### src/rtl/cache_arbiter_if.sv
// cache_arbiter_if: miss-path bus shared by the I-cache, the D-cache and the
// single L2/memory port. The slave modport is the arbiter's view. The master
// modport is the view of the caches and memory around it.
interface cache_arbiter_if #(
   parameter int ADDR_WIDTH = 16,
   parameter int LINE_WIDTH = 128
);
   logic                  i_read;
   logic [ADDR_WIDTH-1:0] i_address;
   logic [LINE_WIDTH-1:0] i_rdata;
   logic                  i_resp;

   logic                  d_read;
   logic                  d_write;
   logic [ADDR_WIDTH-1:0] d_address;
   logic [LINE_WIDTH-1:0] d_wdata;
   logic [LINE_WIDTH-1:0] d_rdata;
   logic                  d_resp;

   logic                  l2_read;
   logic                  l2_write;
   logic [ADDR_WIDTH-1:0] l2_address;
   logic [LINE_WIDTH-1:0] l2_wdata;
   logic [LINE_WIDTH-1:0] l2_rdata;
   logic                  l2_resp;

   modport slave (
      input  i_read, i_address, d_read, d_write, d_address, d_wdata,
             l2_rdata, l2_resp,
      output i_rdata, i_resp, d_rdata, d_resp,
             l2_read, l2_write, l2_address, l2_wdata
   );

   modport master (
      output i_read, i_address, d_read, d_write, d_address, d_wdata,
             l2_rdata, l2_resp,
      input  i_rdata, i_resp, d_rdata, d_resp,
             l2_read, l2_write, l2_address, l2_wdata
   );
endinterface

### src/rtl/cache_arbiter.sv
// cache_arbiter: shares one L2/memory port between the I-cache and D-cache
// miss paths. Only one line fill or writeback is outstanding at a time, and each
// completion is routed back to the cache that owns it.
// Optional feature macro: CACHE_ARB_ROUND_ROBIN_EN. When it is defined, the
// arbiter alternates grants when both sides request. When it is undefined, the
// arbiter uses fixed D-over-I priority.
module cache_arbiter #(
   parameter int ADDR_WIDTH = 16,
   parameter int LINE_WIDTH = 128
) (
   input  logic              clk,
   input  logic              rst_n,
   cache_arbiter_if.slave    bus,
   output logic              arb_busy
);

   typedef enum logic [1:0] {
      IDLE    = 2'd0,
      SERVE_I = 2'd1,
      SERVE_D = 2'd2
   } state_t;

   state_t                state_q;
   logic                  l2Read_q;
   logic                  l2Write_q;
   logic                  arbBusy_q;
   logic [ADDR_WIDTH-1:0] l2Address_q;
   logic [LINE_WIDTH-1:0] l2Wdata_q;
   logic [LINE_WIDTH-1:0] iRdata_q;
   logic [LINE_WIDTH-1:0] dRdata_q;

   logic                  dReq;
   logic                  iReq;
   logic                  grantD_d;
   logic                  grantI_d;
   logic                  iDone;
   logic                  dDone;

`ifdef CACHE_ARB_ROUND_ROBIN_EN
   // 1 means D was granted last, 0 means I was granted last
   logic                  lastOwner_q;

   // Grant decision: on a tie, grant the side that was not served last
   always_comb begin
      dReq     = bus.d_read | bus.d_write;
      iReq     = bus.i_read;
      grantD_d = dReq & (~iReq | ~lastOwner_q);
      grantI_d = iReq & ~grantD_d;
   end

   // Track which side received the most recent grant
   always_ff @(posedge clk or negedge rst_n) begin
      if (!rst_n) begin
         lastOwner_q <= 1'b0;
      end else if (state_q == IDLE) begin
         if (grantD_d) begin
            lastOwner_q <= 1'b1;
         end else if (grantI_d) begin
            lastOwner_q <= 1'b0;
         end
      end
   end
`else
   // Grant decision: the D-cache always wins, and I waits for a D-free IDLE cycle
   always_comb begin
      dReq     = bus.d_read | bus.d_write;
      iReq     = bus.i_read;
      grantD_d = dReq;
      grantI_d = iReq & ~dReq;
   end
`endif

   // Completion is only recognised while a transfer is in flight
   always_comb begin
      iDone = (state_q == SERVE_I) && bus.l2_resp;
      dDone = (state_q == SERVE_D) && bus.l2_resp;
   end

   // Serving FSM: latch the owner's command at grant, hold it until l2_resp, then pass through one IDLE bubble
   always_ff @(posedge clk or negedge rst_n) begin
      if (!rst_n) begin
         state_q     <= IDLE;
         l2Read_q    <= 1'b0;
         l2Write_q   <= 1'b0;
         arbBusy_q   <= 1'b0;
         l2Address_q <= '0;
         l2Wdata_q   <= '0;
      end else begin
         case (state_q)
            IDLE: begin
               if (grantD_d) begin
                  state_q     <= SERVE_D;
                  l2Read_q    <= ~bus.d_write;
                  l2Write_q   <= bus.d_write;
                  l2Address_q <= bus.d_address;
                  l2Wdata_q   <= bus.d_wdata;
                  arbBusy_q   <= 1'b1;
               end else if (grantI_d) begin
                  state_q     <= SERVE_I;
                  l2Read_q    <= 1'b1;
                  l2Write_q   <= 1'b0;
                  l2Address_q <= bus.i_address;
                  l2Wdata_q   <= '0;
                  arbBusy_q   <= 1'b1;
               end
            end
            SERVE_I, SERVE_D: begin
               if (bus.l2_resp) begin
                  state_q   <= IDLE;
                  l2Read_q  <= 1'b0;
                  l2Write_q <= 1'b0;
                  arbBusy_q <= 1'b0;
               end
            end
            default: begin
               state_q   <= IDLE;
               l2Read_q  <= 1'b0;
               l2Write_q <= 1'b0;
               arbBusy_q <= 1'b0;
            end
         endcase
      end
   end

   // Remember each side's last fill data so the non-owner's rdata holds steady
   always_ff @(posedge clk or negedge rst_n) begin
      if (!rst_n) begin
         iRdata_q <= '0;
         dRdata_q <= '0;
      end else begin
         if (iDone) begin
            iRdata_q <= bus.l2_rdata;
         end
         if (dDone) begin
            dRdata_q <= bus.l2_rdata;
         end
      end
   end

   assign bus.l2_read    = l2Read_q;
   assign bus.l2_write   = l2Write_q;
   assign bus.l2_address = l2Address_q;
   assign bus.l2_wdata   = l2Wdata_q;
   assign bus.i_resp     = iDone;
   assign bus.d_resp     = dDone;
   assign bus.i_rdata    = iDone ? bus.l2_rdata : iRdata_q;
   assign bus.d_rdata    = dDone ? bus.l2_rdata : dRdata_q;
   assign arb_busy       = arbBusy_q;

`ifndef SYNTHESIS
   // A D-side read and write raised together during service is a protocol error; it is served as a write
   dualRequestCheck: assert property (
      @(posedge clk) disable iff (!rst_n)
      (state_q == SERVE_D) |-> !(bus.d_read && bus.d_write)
   );
`endif

endmodule

### src/flat_wrapper.sv
// flat-port wrapper written by rule: the top's interface ports become plain ports
module cache_arbiter_flat 
#(
   parameter int ADDR_WIDTH = 16,
   parameter int LINE_WIDTH = 128
)
  (clk, rst_n, arb_busy, bus_i_read, bus_i_address, bus_d_read, bus_d_write, bus_d_address, bus_d_wdata, bus_l2_rdata, bus_l2_resp, bus_i_rdata, bus_i_resp, bus_d_rdata, bus_d_resp, bus_l2_read, bus_l2_write, bus_l2_address, bus_l2_wdata);
  cache_arbiter_if #(.ADDR_WIDTH(ADDR_WIDTH), .LINE_WIDTH(LINE_WIDTH)) bus_i ();
  input  logic clk;
  input  logic rst_n;
  output logic arb_busy;
  input wire logic [$bits(bus_i.i_read)-1:0] bus_i_read;
  input wire logic [$bits(bus_i.i_address)-1:0] bus_i_address;
  input wire logic [$bits(bus_i.d_read)-1:0] bus_d_read;
  input wire logic [$bits(bus_i.d_write)-1:0] bus_d_write;
  input wire logic [$bits(bus_i.d_address)-1:0] bus_d_address;
  input wire logic [$bits(bus_i.d_wdata)-1:0] bus_d_wdata;
  input wire logic [$bits(bus_i.l2_rdata)-1:0] bus_l2_rdata;
  input wire logic [$bits(bus_i.l2_resp)-1:0] bus_l2_resp;
  output wire logic [$bits(bus_i.i_rdata)-1:0] bus_i_rdata;
  output wire logic [$bits(bus_i.i_resp)-1:0] bus_i_resp;
  output wire logic [$bits(bus_i.d_rdata)-1:0] bus_d_rdata;
  output wire logic [$bits(bus_i.d_resp)-1:0] bus_d_resp;
  output wire logic [$bits(bus_i.l2_read)-1:0] bus_l2_read;
  output wire logic [$bits(bus_i.l2_write)-1:0] bus_l2_write;
  output wire logic [$bits(bus_i.l2_address)-1:0] bus_l2_address;
  output wire logic [$bits(bus_i.l2_wdata)-1:0] bus_l2_wdata;
  assign bus_i.i_read = bus_i_read;
  assign bus_i.i_address = bus_i_address;
  assign bus_i.d_read = bus_d_read;
  assign bus_i.d_write = bus_d_write;
  assign bus_i.d_address = bus_d_address;
  assign bus_i.d_wdata = bus_d_wdata;
  assign bus_i.l2_rdata = bus_l2_rdata;
  assign bus_i.l2_resp = bus_l2_resp;
  assign bus_i_rdata = bus_i.i_rdata;
  assign bus_i_resp = bus_i.i_resp;
  assign bus_d_rdata = bus_i.d_rdata;
  assign bus_d_resp = bus_i.d_resp;
  assign bus_l2_read = bus_i.l2_read;
  assign bus_l2_write = bus_i.l2_write;
  assign bus_l2_address = bus_i.l2_address;
  assign bus_l2_wdata = bus_i.l2_wdata;
  cache_arbiter #(.ADDR_WIDTH(ADDR_WIDTH), .LINE_WIDTH(LINE_WIDTH)) u_core (.clk(clk), .rst_n(rst_n), .bus(bus_i), .arb_busy(arb_busy));
endmodule
### config.mk
export PLATFORM = ihp-sg13g2
export DESIGN_NAME = cache_arbiter_flat
export DESIGN_NICKNAME = d
export VERILOG_FILES = /design/src/rtl/cache_arbiter_if.sv /design/src/rtl/cache_arbiter.sv /design/src/flat_wrapper.sv
export SDC_FILE = /design/constraint.sdc
export NUM_CORES = 1
export LEC_CHECK = 0
export BUFFER_PORTS_ARGS = -buffer_cell sg13g2_buf_2
export CORE_MARGIN = 25
export CORE_UTILIZATION = 35
export CTS_BUF_LIST = sg13g2_buf_16
export DETAILED_ROUTE_END_ITERATION = 16
export HOLD_SLACK_MARGIN = 0.08
export PLACE_DENSITY = 0.7
export RECOVER_POWER = 100
export SETUP_SLACK_MARGIN = 0.15
export SLEW_MARGIN = 20
export SYNTH_ARGS = -nofsm -noshare
export SYNTH_HDL_FRONTEND = slang
export SYNTH_SLANG_ARGS = --single-unit
### constraint.sdc
create_clock -name clk -period 1.95 [get_ports clk]
set_clock_uncertainty 0.15 [all_clocks]
set_input_delay 0.195 -clock clk [delete_from_list [all_inputs] [get_ports clk]]
set_output_delay 0.195 -clock clk [all_outputs]
set_load 0.005 [all_outputs]
### ihp-sg13g2_excerpts/config.mk
# From ihp-sg13g2/config.mk (excerpt)
# The design's config.mk overrides what is set with ?=.
export DONT_USE_CELLS += \
sg13g2_lgcp_1 \
sg13g2_sighold \
sg13g2_slgcp_1 \
sg13g2_dfrbp_2
export CORE_MARGIN ?= 17.5
export PLACE_DENSITY ?= 0.65
export MIN_ROUTING_LAYER    ?= Metal2
export MAX_ROUTING_LAYER    ?= Metal5
### ihp-sg13g2_excerpts/tech.lef
# From ihp-sg13g2/lef/sg13g2_tech.lef (excerpt)
LAYER Metal2
  TYPE ROUTING ;
  DIRECTION VERTICAL ;
  PITCH 0.48 ;
  WIDTH 0.20 ;
END Metal2
LAYER Metal3
  TYPE ROUTING ;
  DIRECTION HORIZONTAL ;
  PITCH 0.42 ;
  WIDTH 0.20 ;
END Metal3
LAYER Metal4
  TYPE ROUTING ;
  DIRECTION VERTICAL ;
  PITCH 0.48 ;
  WIDTH 0.20 ;
END Metal4
LAYER Metal5
  TYPE ROUTING ;
  DIRECTION HORIZONTAL ;
  PITCH 0.42 ;
  WIDTH 0.20 ;
END Metal5
# From ihp-sg13g2/lef/sg13g2_stdcell.lef (excerpt)
SITE CoreSite
  CLASS CORE ;
  SIZE 0.48 BY 3.78 ;
END CoreSite
### ihp-sg13g2_excerpts/setRC.tcl
# From ihp-sg13g2/setRC.tcl (excerpt)
# kohm/um and pF/um, for estimates until the routed wires are extracted.
set_layer_rc -layer Metal2 -resistance 2.53519E-03 -capacitance 1.69121E-04
set_layer_rc -layer Metal3 -resistance 1.54329E-03 -capacitance 1.82832E-04
set_layer_rc -layer Metal4 -resistance 6.31424E-04 -capacitance 1.66454E-04
set_layer_rc -layer Metal5 -resistance 6.84051E-04 -capacitance 8.57431E-05
set_wire_rc -signal -resistance 2.07259E-03 -capacitance 1.73072E-04
set_wire_rc -clock -resistance 2.48603E-03 -capacitance 1.44812E-04
### ihp-sg13g2_excerpts/cells.lib
/* Parts of the Liberty data used for synthesis and timing (excerpt, values as in the source). It
   holds, for a selection of cell families, the type with the most instances after synthesis of run
   1. Some cells of the worst setup path after synthesis of run 1 are included. Some of that path's
   arcs have their delay table, in full. The other tables are samples, cut to their first index
   points. Other cells, attributes and tables are omitted. */
/* ihp-sg13g2/lib/sg13g2_stdcell_typ_1p20V_25C.lib */
library (sg13g2_stdcell_typ_1p20V_25C) {
  delay_model : table_lookup;
  capacitive_load_unit (1,pf);
  leakage_power_unit : "1pW";
  time_unit : "1ns";
  voltage_unit : "1V";
  input_threshold_pct_fall : 50;
  input_threshold_pct_rise : 50;
  nom_temperature : 25;
  nom_voltage : 1.2;
  output_threshold_pct_fall : 50;
  output_threshold_pct_rise : 50;
  slew_lower_threshold_pct_fall : 20;
  slew_lower_threshold_pct_rise : 20;
  slew_upper_threshold_pct_fall : 80;
  slew_upper_threshold_pct_rise : 80;
  operating_conditions (sg13g2_stdcell_typ_1p20V_25C) {
    process : 1;
    temperature : 25;
    voltage : 1.2;
  }
  lu_table_template (TIMING_DELAY_7x7ds1) {
    variable_1 : input_net_transition;
    variable_2 : total_output_net_capacitance;
  }
  power_lut_template (passive_POWER_7x1ds1) {
    variable_1 : input_transition_time;
  }
  cell (sg13g2_buf_8) {
    area : 23.5872;
    pin (X) {
      direction : "output";
      function : "A";
      max_capacitance : 2.4;
      timing () {
        related_pin : "A";
        timing_sense : positive_unate;
        timing_type : combinational;
        cell_rise (TIMING_DELAY_7x7ds1) {
          index_1 ("0.0186, 0.0966, 0.174, 0.3294, 0.6408, 1.263, 2.5074");
          index_2 ("0.001, 0.1872, 0.312, 0.5184, 0.864, 1.44, 2.4");
          values ( \
            "0.0558704, 0.128711, 0.172578, 0.244419, 0.365035, 0.565099, 0.898737", \
            "0.0936785, 0.167695, 0.211413, 0.283443, 0.403843, 0.604508, 0.938082", \
            "0.118276, 0.194256, 0.23788, 0.309986, 0.430223, 0.630608, 0.964049", \
            "0.153844, 0.234287, 0.277558, 0.348997, 0.468887, 0.668695, 1.00243", \
            "0.202884, 0.292883, 0.335451, 0.406911, 0.526009, 0.725633, 1.05896", \
            "0.269509, 0.377137, 0.419155, 0.489546, 0.608051, 0.806617, 1.13888", \
            "0.359444, 0.487487, 0.536873, 0.606497, 0.725066, 0.923544, 1.25452" \
          );
        }
      }
    }
    pin (A) {
      direction : "input";
      capacitance : 0.00856578;
      rise_capacitance : 0.00870885;
      fall_capacitance : 0.00842272;
    }
  }
  cell (sg13g2_dfrbpq_1) {
    area : 48.9888;
    cell_leakage_power : 510.516;
    pin (Q) {
      direction : "output";
      function : "IQ";
      max_capacitance : 0.3;
      timing () {
        related_pin : "CLK";
        timing_sense : non_unate;
        timing_type : rising_edge;
        cell_rise (TIMING_DELAY_7x7ds1) {
          index_1 ("0.0186, 0.0966, 0.174, 0.3294, 0.6408, 1.263, 2.5074");
          index_2 ("0.001, 0.0234, 0.039, 0.0648, 0.108, 0.18, 0.3");
          values ( \
            "0.156312, 0.221556, 0.264872, 0.336742, 0.456284, 0.655461, 0.98727", \
            "0.193883, 0.259702, 0.303134, 0.374646, 0.494267, 0.693571, 1.02603", \
            "0.219552, 0.28525, 0.328671, 0.400172, 0.519756, 0.718981, 1.05283", \
            "0.258003, 0.323679, 0.367198, 0.438686, 0.558207, 0.75734, 1.0894", \
            "0.313349, 0.378983, 0.422406, 0.494019, 0.613563, 0.812697, 1.14462", \
            "0.389671, 0.455303, 0.498808, 0.570266, 0.689911, 0.889149, 1.22102", \
            "0.492522, 0.55849, 0.601935, 0.673454, 0.793027, 0.992345, 1.32417" \
          );
        }
      }
    }
    pin (CLK) {
      direction : "input";
      capacitance : 0.00276968;
      rise_capacitance : 0.00296935;
      fall_capacitance : 0.00253673;
      internal_power () {
        rise_power (passive_POWER_7x1ds1) {
          index_1 ("0.0186, 0.0966, 0.174");
          values ( \
            "0.0110468, 0.0106605, 0.0106869" \
          );
        }
      }
    }
    pin (D) {
      direction : "input";
      capacitance : 0.00141962;
      rise_capacitance : 0.00140953;
      fall_capacitance : 0.00142972;
    }
    pin (RESET_B) {
      direction : "input";
      capacitance : 0.00508666;
      rise_capacitance : 0.00509659;
      fall_capacitance : 0.00507838;
    }
    ff (IQ,IQN) {
      clear : "RESET_B'";
      clocked_on : "CLK";
      next_state : "D";
    }
  }
  cell (sg13g2_inv_1) {
    area : 5.4432;
    cell_leakage_power : 63.0032;
    pin (Y) {
      direction : "output";
      function : "!(A)";
      max_capacitance : 0.3;
    }
    pin (A) {
      direction : "input";
      capacitance : 0.00286745;
      rise_capacitance : 0.0029192;
      fall_capacitance : 0.00281571;
    }
  }
  cell (sg13g2_mux2_1) {
    area : 18.144;
    cell_leakage_power : 246.339;
    pin (X) {
      direction : "output";
      function : "(!S*A0)+(S*A1)";
      max_capacitance : 0.3;
    }
    pin (A0) {
      direction : "input";
      capacitance : 0.00278055;
      rise_capacitance : 0.00282301;
      fall_capacitance : 0.00273808;
    }
    pin (A1) {
      direction : "input";
      capacitance : 0.00288461;
      rise_capacitance : 0.0029269;
      fall_capacitance : 0.00284232;
    }
    pin (S) {
      direction : "input";
      capacitance : 0.00505031;
      rise_capacitance : 0.00509659;
      fall_capacitance : 0.00500403;
    }
  }
  cell (sg13g2_nand3b_1) {
    area : 12.7008;
    pin (Y) {
      direction : "output";
      function : "!(!A_N*B*C)";
      max_capacitance : 0.3;
      timing () {
        related_pin : "A_N";
        timing_sense : positive_unate;
        timing_type : combinational;
        cell_rise (TIMING_DELAY_7x7ds1) {
          index_1 ("0.0186, 0.0966, 0.174, 0.3294, 0.6408, 1.263, 2.5074");
          index_2 ("0.001, 0.0234, 0.039, 0.0648, 0.108, 0.18, 0.3");
          values ( \
            "0.0549079, 0.1195, 0.162832, 0.234508, 0.354152, 0.553448, 0.885461", \
            "0.088347, 0.153572, 0.19705, 0.268636, 0.388261, 0.587871, 0.919588", \
            "0.109583, 0.17525, 0.218786, 0.290191, 0.409819, 0.609231, 0.94149", \
            "0.139806, 0.207043, 0.25019, 0.321721, 0.441278, 0.640783, 0.972894", \
            "0.180736, 0.252942, 0.295869, 0.367354, 0.48638, 0.685741, 1.01781", \
            "0.236668, 0.320865, 0.363197, 0.434253, 0.55363, 0.751948, 1.08296", \
            "0.308638, 0.411987, 0.459141, 0.530151, 0.649159, 0.848522, 1.18019" \
          );
        }
      }
    }
    pin (A_N) {
      direction : "input";
      capacitance : 0.00222256;
      rise_capacitance : 0.00225252;
      fall_capacitance : 0.00219259;
    }
    pin (B) {
      direction : "input";
      capacitance : 0.00297309;
      rise_capacitance : 0.00307879;
      fall_capacitance : 0.00286738;
    }
    pin (C) {
      direction : "input";
      capacitance : 0.00298984;
      rise_capacitance : 0.00311115;
      fall_capacitance : 0.00286853;
    }
  }
  cell (sg13g2_o21ai_1) {
    area : 9.072;
    cell_leakage_power : 126.64;
    pin (Y) {
      direction : "output";
      function : "!((A1+A2)*B1)";
      max_capacitance : 0.3;
    }
    pin (A1) {
      direction : "input";
      capacitance : 0.00337155;
      rise_capacitance : 0.00346418;
      fall_capacitance : 0.00327892;
    }
    pin (A2) {
      direction : "input";
      capacitance : 0.0033406;
      rise_capacitance : 0.00352754;
      fall_capacitance : 0.00315366;
    }
    pin (B1) {
      direction : "input";
      capacitance : 0.00320963;
      rise_capacitance : 0.00329962;
      fall_capacitance : 0.00311964;
    }
  }
}
### The excerpt's cells in the synthesized netlist of run 1

Cells by type
* dfrbpq_1: count 405, total area 19840.5 um^2
* mux2_1: count 289, total area 5243.6 um^2
* o21ai_1: count 132, total area 1197.5 um^2
* inv_1: count 131, total area 713.1 um^2
* buf_8: count 32, total area 754.8 um^2
* nand3b_1: count 1, total area 12.7 um^2
* types not in the excerpt (13): count 190, total area 1807.1 um^2
* all cells: count 1180, total area 29569.3 um^2

### Slew, load and delay along the worst setup path after synthesis of run 1

Ideal clock, no wire load.

* path type: reg2out
* launch clock arrival: 0.0000 ns

Arc by arc
* dfrbpq_1: arc CLK->Q, edge in and out rise->rise, slew at the input 0.0000 ns, fanout 1, output load 0.0087 pF, arc delay 0.1698 ns
* buf_8: arc A->X, edge in and out rise->rise, slew at the input 0.0467 ns, fanout 7, output load 0.0270 pF, arc delay 0.0798 ns
* nand3b_1: arc A_N->Y, edge in and out rise->rise, slew at the input 0.0282 ns, fanout 1, output load 0.0027 pF, arc delay 0.0638 ns
* buf_2: arc A->X, edge in and out rise->rise, slew at the input 0.0349 ns, fanout 3, output load 0.0104 pF, arc delay 0.0783 ns
* buf_4: arc A->X, edge in and out rise->rise, slew at the input 0.0338 ns, fanout 10, output load 0.0497 pF, arc delay 0.1189 ns
* buf_4: arc A->X, edge in and out rise->rise, slew at the input 0.0657 ns, fanout 10, output load 0.0488 pF, arc delay 0.1354 ns
* mux2_1: arc S->X, edge in and out rise->fall, slew at the input 0.0656 ns, fanout 2, output load 0.0064 pF, arc delay 0.1748 ns

* arrival time: 0.8207 ns
* required time: 1.6050 ns
* slack: 0.7843 ns

==> results.json, run 1 <==
{
  "cts_buffer_depth": 3,
  "diodes": 0,
  "path_class": "in -> reg",
  "taps": 0,
  "cp.required_ps": 1970,
  "start_util_pct": 35.5,
  "final_cell_mix": "buf_1 (575), dfrbpq_1 (403), buf_2 (304)",
  "final_layout_size_suffix_gt1_share_pct": 17.0,
  "dp_hpwl_mm": 71.6,
  "grt_antenna_before_repair": 0,
  "synth_top_cell_by_area": "dfrbpq_1",
  "syn_area_per_cell_um2": 25.1,
  "grt_pass1_wl_mm": 138,
  "wl_mm": 99.6,
  "path_clk_slew_ps": 20,
  "ios": 699,
  "fillers": 4252,
  "period_share_pct": 94.2,
  "vias": 14700,
  "clock-sinks": 405,
  "min_path_type": "reg -> reg",
  "slew_headroom_pct": 87.2,
  "final_antenna_net_count": 0,
  "synth-seq-cells": 405,
  "tightest_slew_ps": 322,
  "crit_arrival_ps": 1850,
  "max_freq_mhz": 544,
  "synth_ff_type": "dfrbpq_1",
  "track_usage_pct": 10.8,
  "power_density_nw_per_um2": 630,
  "maxCapViolCount": 0,
  "cts_buffers": 60,
  "synth_top_area_share_pct": 67.1,
  "die_h_um": 341,
  "hold_violations": 0,
  "power_leakage_uw": 2.92,
  "drv_fanout": 0,
  "status": "finished, final reports clean",
  "endpoint_kind": "flip-flop",
  "ys_types": 19,
  "ys_warn_count": 1,
  "gp_congestion": 0.658,
  "rsz0062_at_grt": "true",
  "multi_input_area_um2": 7750,
  "drv_slew": 0,
  "die_area_um2": 116000,
  "clk_latency_ps": 290,
  "syn_to_final_growth_pct": 47.4,
  "r2r_cells": 6,
  "setup_tns_ps": 0,
  "syn_area_um2": 29600,
  "synth.net_count": 1474,
  "crit_fanout": 8,
  "root_buffer": "buf_16",
  "drcViolationCount": 0,
  "gr-total-overflow": 0,
  "grt_max_degree": 9,
  "wire_per_inst_um": 42.0,
  "p_total_uw": 27500,
  "post-route-util_pct": 52.3,
  "nNetsFinal": 2660,
  "vias_per_cell": 6.22,
  "grt_pass1_vias": 15400,
  "setup_violations": 0,
  "hold_ws_ps": 142,
  "peakVddDrop_mv": 10.4,
  "initialDrtViolationCount": 1350,
  "first_pass_iters": 5,
  "synth-seq-area-share_pct": 67.1,
  "htree_levels": 3,
  "fin_crit_ps": 1840,
  "whs_path_depth": 2,
  "rows": 76,
  "synth_area_leaders": "dfrbpq_1 (67%), mux2_1 (18%), o21ai_1 (4.0%), nand3_1 (4.0%), buf_8 (2.6%)",
  "chipWidth_um": 341,
  "portBuffers": 698,
  "syn_inst": 1180,
  "cts_tree": "built",
  "final_common_cell": "buf_1",
  "critPathLaunchType": "input port",
  "core_um2": 83300,
  "regArea_um2": 19800
}
## stage by stage
step           cell area [um2]  cells  worst slack (ps)
2_1_floorplan            29600   1180               784
3_3_place_gp             36300   2003               379
3_5_place_dp             36400   2006               298
4_1_cts                  44200   2366               133
5_1_grt                  43600   2370              59.5
6_report                 43600   2370               113
## final timing paths
check / startpoint / endpoint / slack (ps)
hold / removal: u_core.bus.l2_wdata[62] / u_core.bus.l2_wdata[62] / 140
setup / recovery: bus_d_write / u_core.bus.l2_address[14] / 110
setup reg to reg: u_core.state_q[0] / u_core.bus.l2_wdata[109] / 190
max in group asynchronous: rst_n / u_core.iRdata_q[90] / 530
hold reg to reg: u_core.bus.l2_wdata[62] / u_core.bus.l2_wdata[62] / 140
min in group asynchronous: rst_n / u_core.bus.l2_wdata[115] / 320
## Yosys cell counts, types with 2 or more instances
master / count
buf_2: 29
inv_1: 131
nand2b_1: 3
mux2_1: 289
buf_8: 32
nand3_1: 130
nor2b_1: 2
o21ai_1: 132
buf_1: 3
dfrbpq_1: 405
buf_4: 15
nor2_2: 2
## timing repair
item,4_1_cts,5_1_grt
resized for setup,31,25
endpoints found under the hold margin,405,0
setup endpoints to repair,171,149
hold buffers,294,0
setup buffers,0,4
## registers in the layout (all words and copies together) (netlist names)
register / cells
u_core.state_q: 2
u_core.dRdata_q: 128
u_core.arb_busy: 1
u_core.bus.l2_wdata: 128
u_core.bus.l2_address: 16
u_core.iRdata_q: 128
u_core.bus.l2_read: 1
u_core.bus.l2_write: 1
## power breakdown
part           switching, uW  total (uW)  internal [uW]
clock                   2520        7370           4850
combinational           2720        5160           2440
sequential               628       14900          14300
## cell families after synthesis
family	synth area share [%]
buffers and inverters	6.66
flip-flops	67.1
AND/OR/NAND/NOR	4.42
AO/OA/AOI/OAI	4.08
multiplexers	17.7
## routing by layer
| metal | wire, um | track usage [%] | vias up |
|---|---|---|---|
| Metal1 | - | - | 6716 |
| Metal2 | 47500 | 25.3 | 7227 |
| Metal3 | 45700 | 17.6 | 728 |
| Metal4 | 5400 | 0.748 | 64 |
| Metal5 | 959 | 0.211 | - |
## final cells by class
class                   count  share of cell area [%]
flip-flops and latches    405                    45.5
repair buffers           1203                    28.3
multi-input cells         565                    17.8
clock buffers              65                    6.76
inverters                 131                    1.64
clock inverters             1                  0.0250
## worst max-delay path: stages
cell and delay (ps):
dlygate4sd3_1 360, buf_1 110, or2_1 190, buf_8 150, buf_2 140, mux2_1 190
dlygate4sd3_1 390, mux2_1 120
Power figures use the tool's default switching activity.
==> run 2, diff against run 1 <==
--- a/config.mk
+++ b/config.mk
@@ -6,12 +6,11 @@
 export NUM_CORES = 1
 export LEC_CHECK = 0
 export BUFFER_PORTS_ARGS = -buffer_cell sg13g2_buf_2
-export CORE_MARGIN = 25
-export CORE_UTILIZATION = 35
+export CORE_UTILIZATION = 50
 export CTS_BUF_LIST = sg13g2_buf_16
 export DETAILED_ROUTE_END_ITERATION = 16
 export HOLD_SLACK_MARGIN = 0.08
-export PLACE_DENSITY = 0.7
+export PLACE_DENSITY = 0.92
 export RECOVER_POWER = 100
 export SETUP_SLACK_MARGIN = 0.15
 export SLEW_MARGIN = 20
==> constraint.sdc (replaced) <==
create_clock -name clk -period 2 [get_ports clk]
set_clock_uncertainty 0.15 [all_clocks]
set_input_delay 0.2 -clock clk [delete_from_list [all_inputs] [get_ports clk]]
set_output_delay 0.2 -clock clk [all_outputs]
set_load 0.005 [all_outputs]
==> run 2 against run 1 <==
Effect of this change: cell count shrank 0.21%; worst hold slack lost 18 ps; via count grew 14%; worst setup slack gained 13 ps; sequential power is essentially flat; clock power is essentially flat; design area grew 0.75%; global-route usage grew 7.5 points; critical path depth is the same; power grew 1.2%; register-to-register slack gained 50 ps; critical endpoint is now u_core.bus.l2_address[4].
==> results.json, run 2 (synthesized netlist as in run 1, its figures left out) <==
{
  "status": "finished, final reports clean",
  "chipWidth_um": 278,
  "dp_hpwl_mm": 65.7,
  "core_um2": 57800,
  "syn_to_final_growth_pct": 48.5,
  "vias_per_cell": 7.13,
  "tightest_slew_ps": 345,
  "vias": 16900,
  "power_leakage_uw": 1.40,
  "ios": 699,
  "htree_levels": 3,
  "track_usage_pct": 18.3,
  "final_cell_mix": "buf_2 (565), dfrbpq_1 (403), buf_1 (319)",
  "rows": 63,
  "gr-total-overflow": 0,
  "hold_violations": 0,
  "gp_congestion": 0.641,
  "clock-sinks": 405,
  "crit_fanout": 8,
  "cts_buffers": 60,
  "cts_buffer_depth": 3,
  "hold_ws_ps": 124,
  "start_util_pct": 51.1,
  "slew_headroom_pct": 86.2,
  "power_density_nw_per_um2": 633,
  "root_buffer": "buf_16",
  "endpoint_kind": "flip-flop",
  "period_share_pct": 93.7,
  "cts_tree": "built",
  "final_antenna_net_count": 0,
  "grt_pass1_wl_mm": 155,
  "drv_fanout": 0,
  "path_class": "in -> reg",
  "setup_violations": 0,
  "clk_latency_ps": 270,
  "path_clk_slew_ps": 30,
  "wl_mm": 115,
  "cp.required_ps": 1990,
  "grt_pass1_vias": 16300,
  "fin_area_um2": 43900,
  "maxCapViolCount": 0,
  "crit_arrival_ps": 1870,
  "place_area_um2": 36300,
  "fin_crit_ps": 1870,
  "grt_antenna_before_repair": 0,
  "final_common_cell": "buf_2",
  "portBuffers": 698,
  "drv_slew": 0,
  "critPathLaunchType": "input port",
  "diodes": 0,
  "wire_per_inst_um": 48.8,
  "drcViolationCount": 0,
  "setup_tns_ps": 0,
  "peakVddDrop_mv": 12.7,
  "min_path_type": "in -> reg",
  "die_area_um2": 77400,
  "final_cells": 2365,
  "die_h_um": 278,
  "grt_max_degree": 9,
  "final_layout_size_suffix_gt1_share_pct": 28.0,
  "initialDrtViolationCount": 2114,
  "first_pass_iters": 5,
  "rsz0062_at_grt": "false",
  "nNetsFinal": 2655,
  "dp_cells": 2001,
  "max_freq_mhz": 534,
  "taps": 0
}
## run 2: power by group
part	internal, uW	total [uW]	switching (uW)
clock	4730	7340	2610
combinational	2630	5650	3020
sequential	13900	14800	854
total	21300	27800	6490
## run 2: area by class of cell
class / count / area, um2
clock buffer: 65 / 2950
multi-input combinational: 565 / 7770
fill: 1795 / 13900
sequential: 405 / 19800
clock inverter: 1 / 10.9
inverter: 131 / 713
timing repair buffer: 1198 / 12600
## run 2: final timing paths
check | end | cells after the start | slack [ps] | start
min reg2reg | u_core.state_q[0] | 1 | 140 | u_core.state_q[1]
max | u_core.bus.l2_address[4] | 8 | 130 | bus_d_write
min | u_core.arb_busy | 4 | 120 | bus_l2_resp
max reg2reg | u_core.bus.l2_write | 7 | 240 | u_core.state_q[0]
max in group asynchronous | u_core.dRdata_q[44] | 5 | 180 | rst_n
min in group asynchronous | u_core.bus.l2_address[10] | 2 | 540 | rst_n
## run 2: what timing repair did
action                     4_1_cts  5_1_grt
hold buffers                   293        0
pin swaps                        1        3
gates resized for setup         26       29
setup buffers                    0        5
hold endpoints to repair       405        0
setup endpoints to repair      171      197
## run 2: worst max-delay path: stages
cell,delay [ps]
dlygate4sd3_1,380
buf_2,110
or2_2,210
buf_8,120
buf_1,140
mux2_1,160
dlygate4sd3_1,400
mux2_1,140
## run 2: per-layer routing
| metal | GRT usage (%) | share of wire [%] | routed length (um) |
|---|---|---|---|
| Metal2 | 44.3 | 45 | 51400 |
| Metal3 | 27.6 | 43 | 49600 |
| Metal4 | 3.32 | 12 | 13800 |
| Metal5 | 0 | 0.36 | 420 |
## run 2: per-stage QoR
| step | power (uW) | util, % | setup WS, ps |
|---|---|---|---|
| floorplan | 16400 | - | 829 |
| global placement | 19000 | 62.7 | 398 |
| detailed placement | 19300 | 62.7 | 313 |
| CTS | 27000 | 76.2 | 153 |
| global route | 28300 | 75.9 | 77.1 |
| finish | 27800 | 75.9 | 126 |
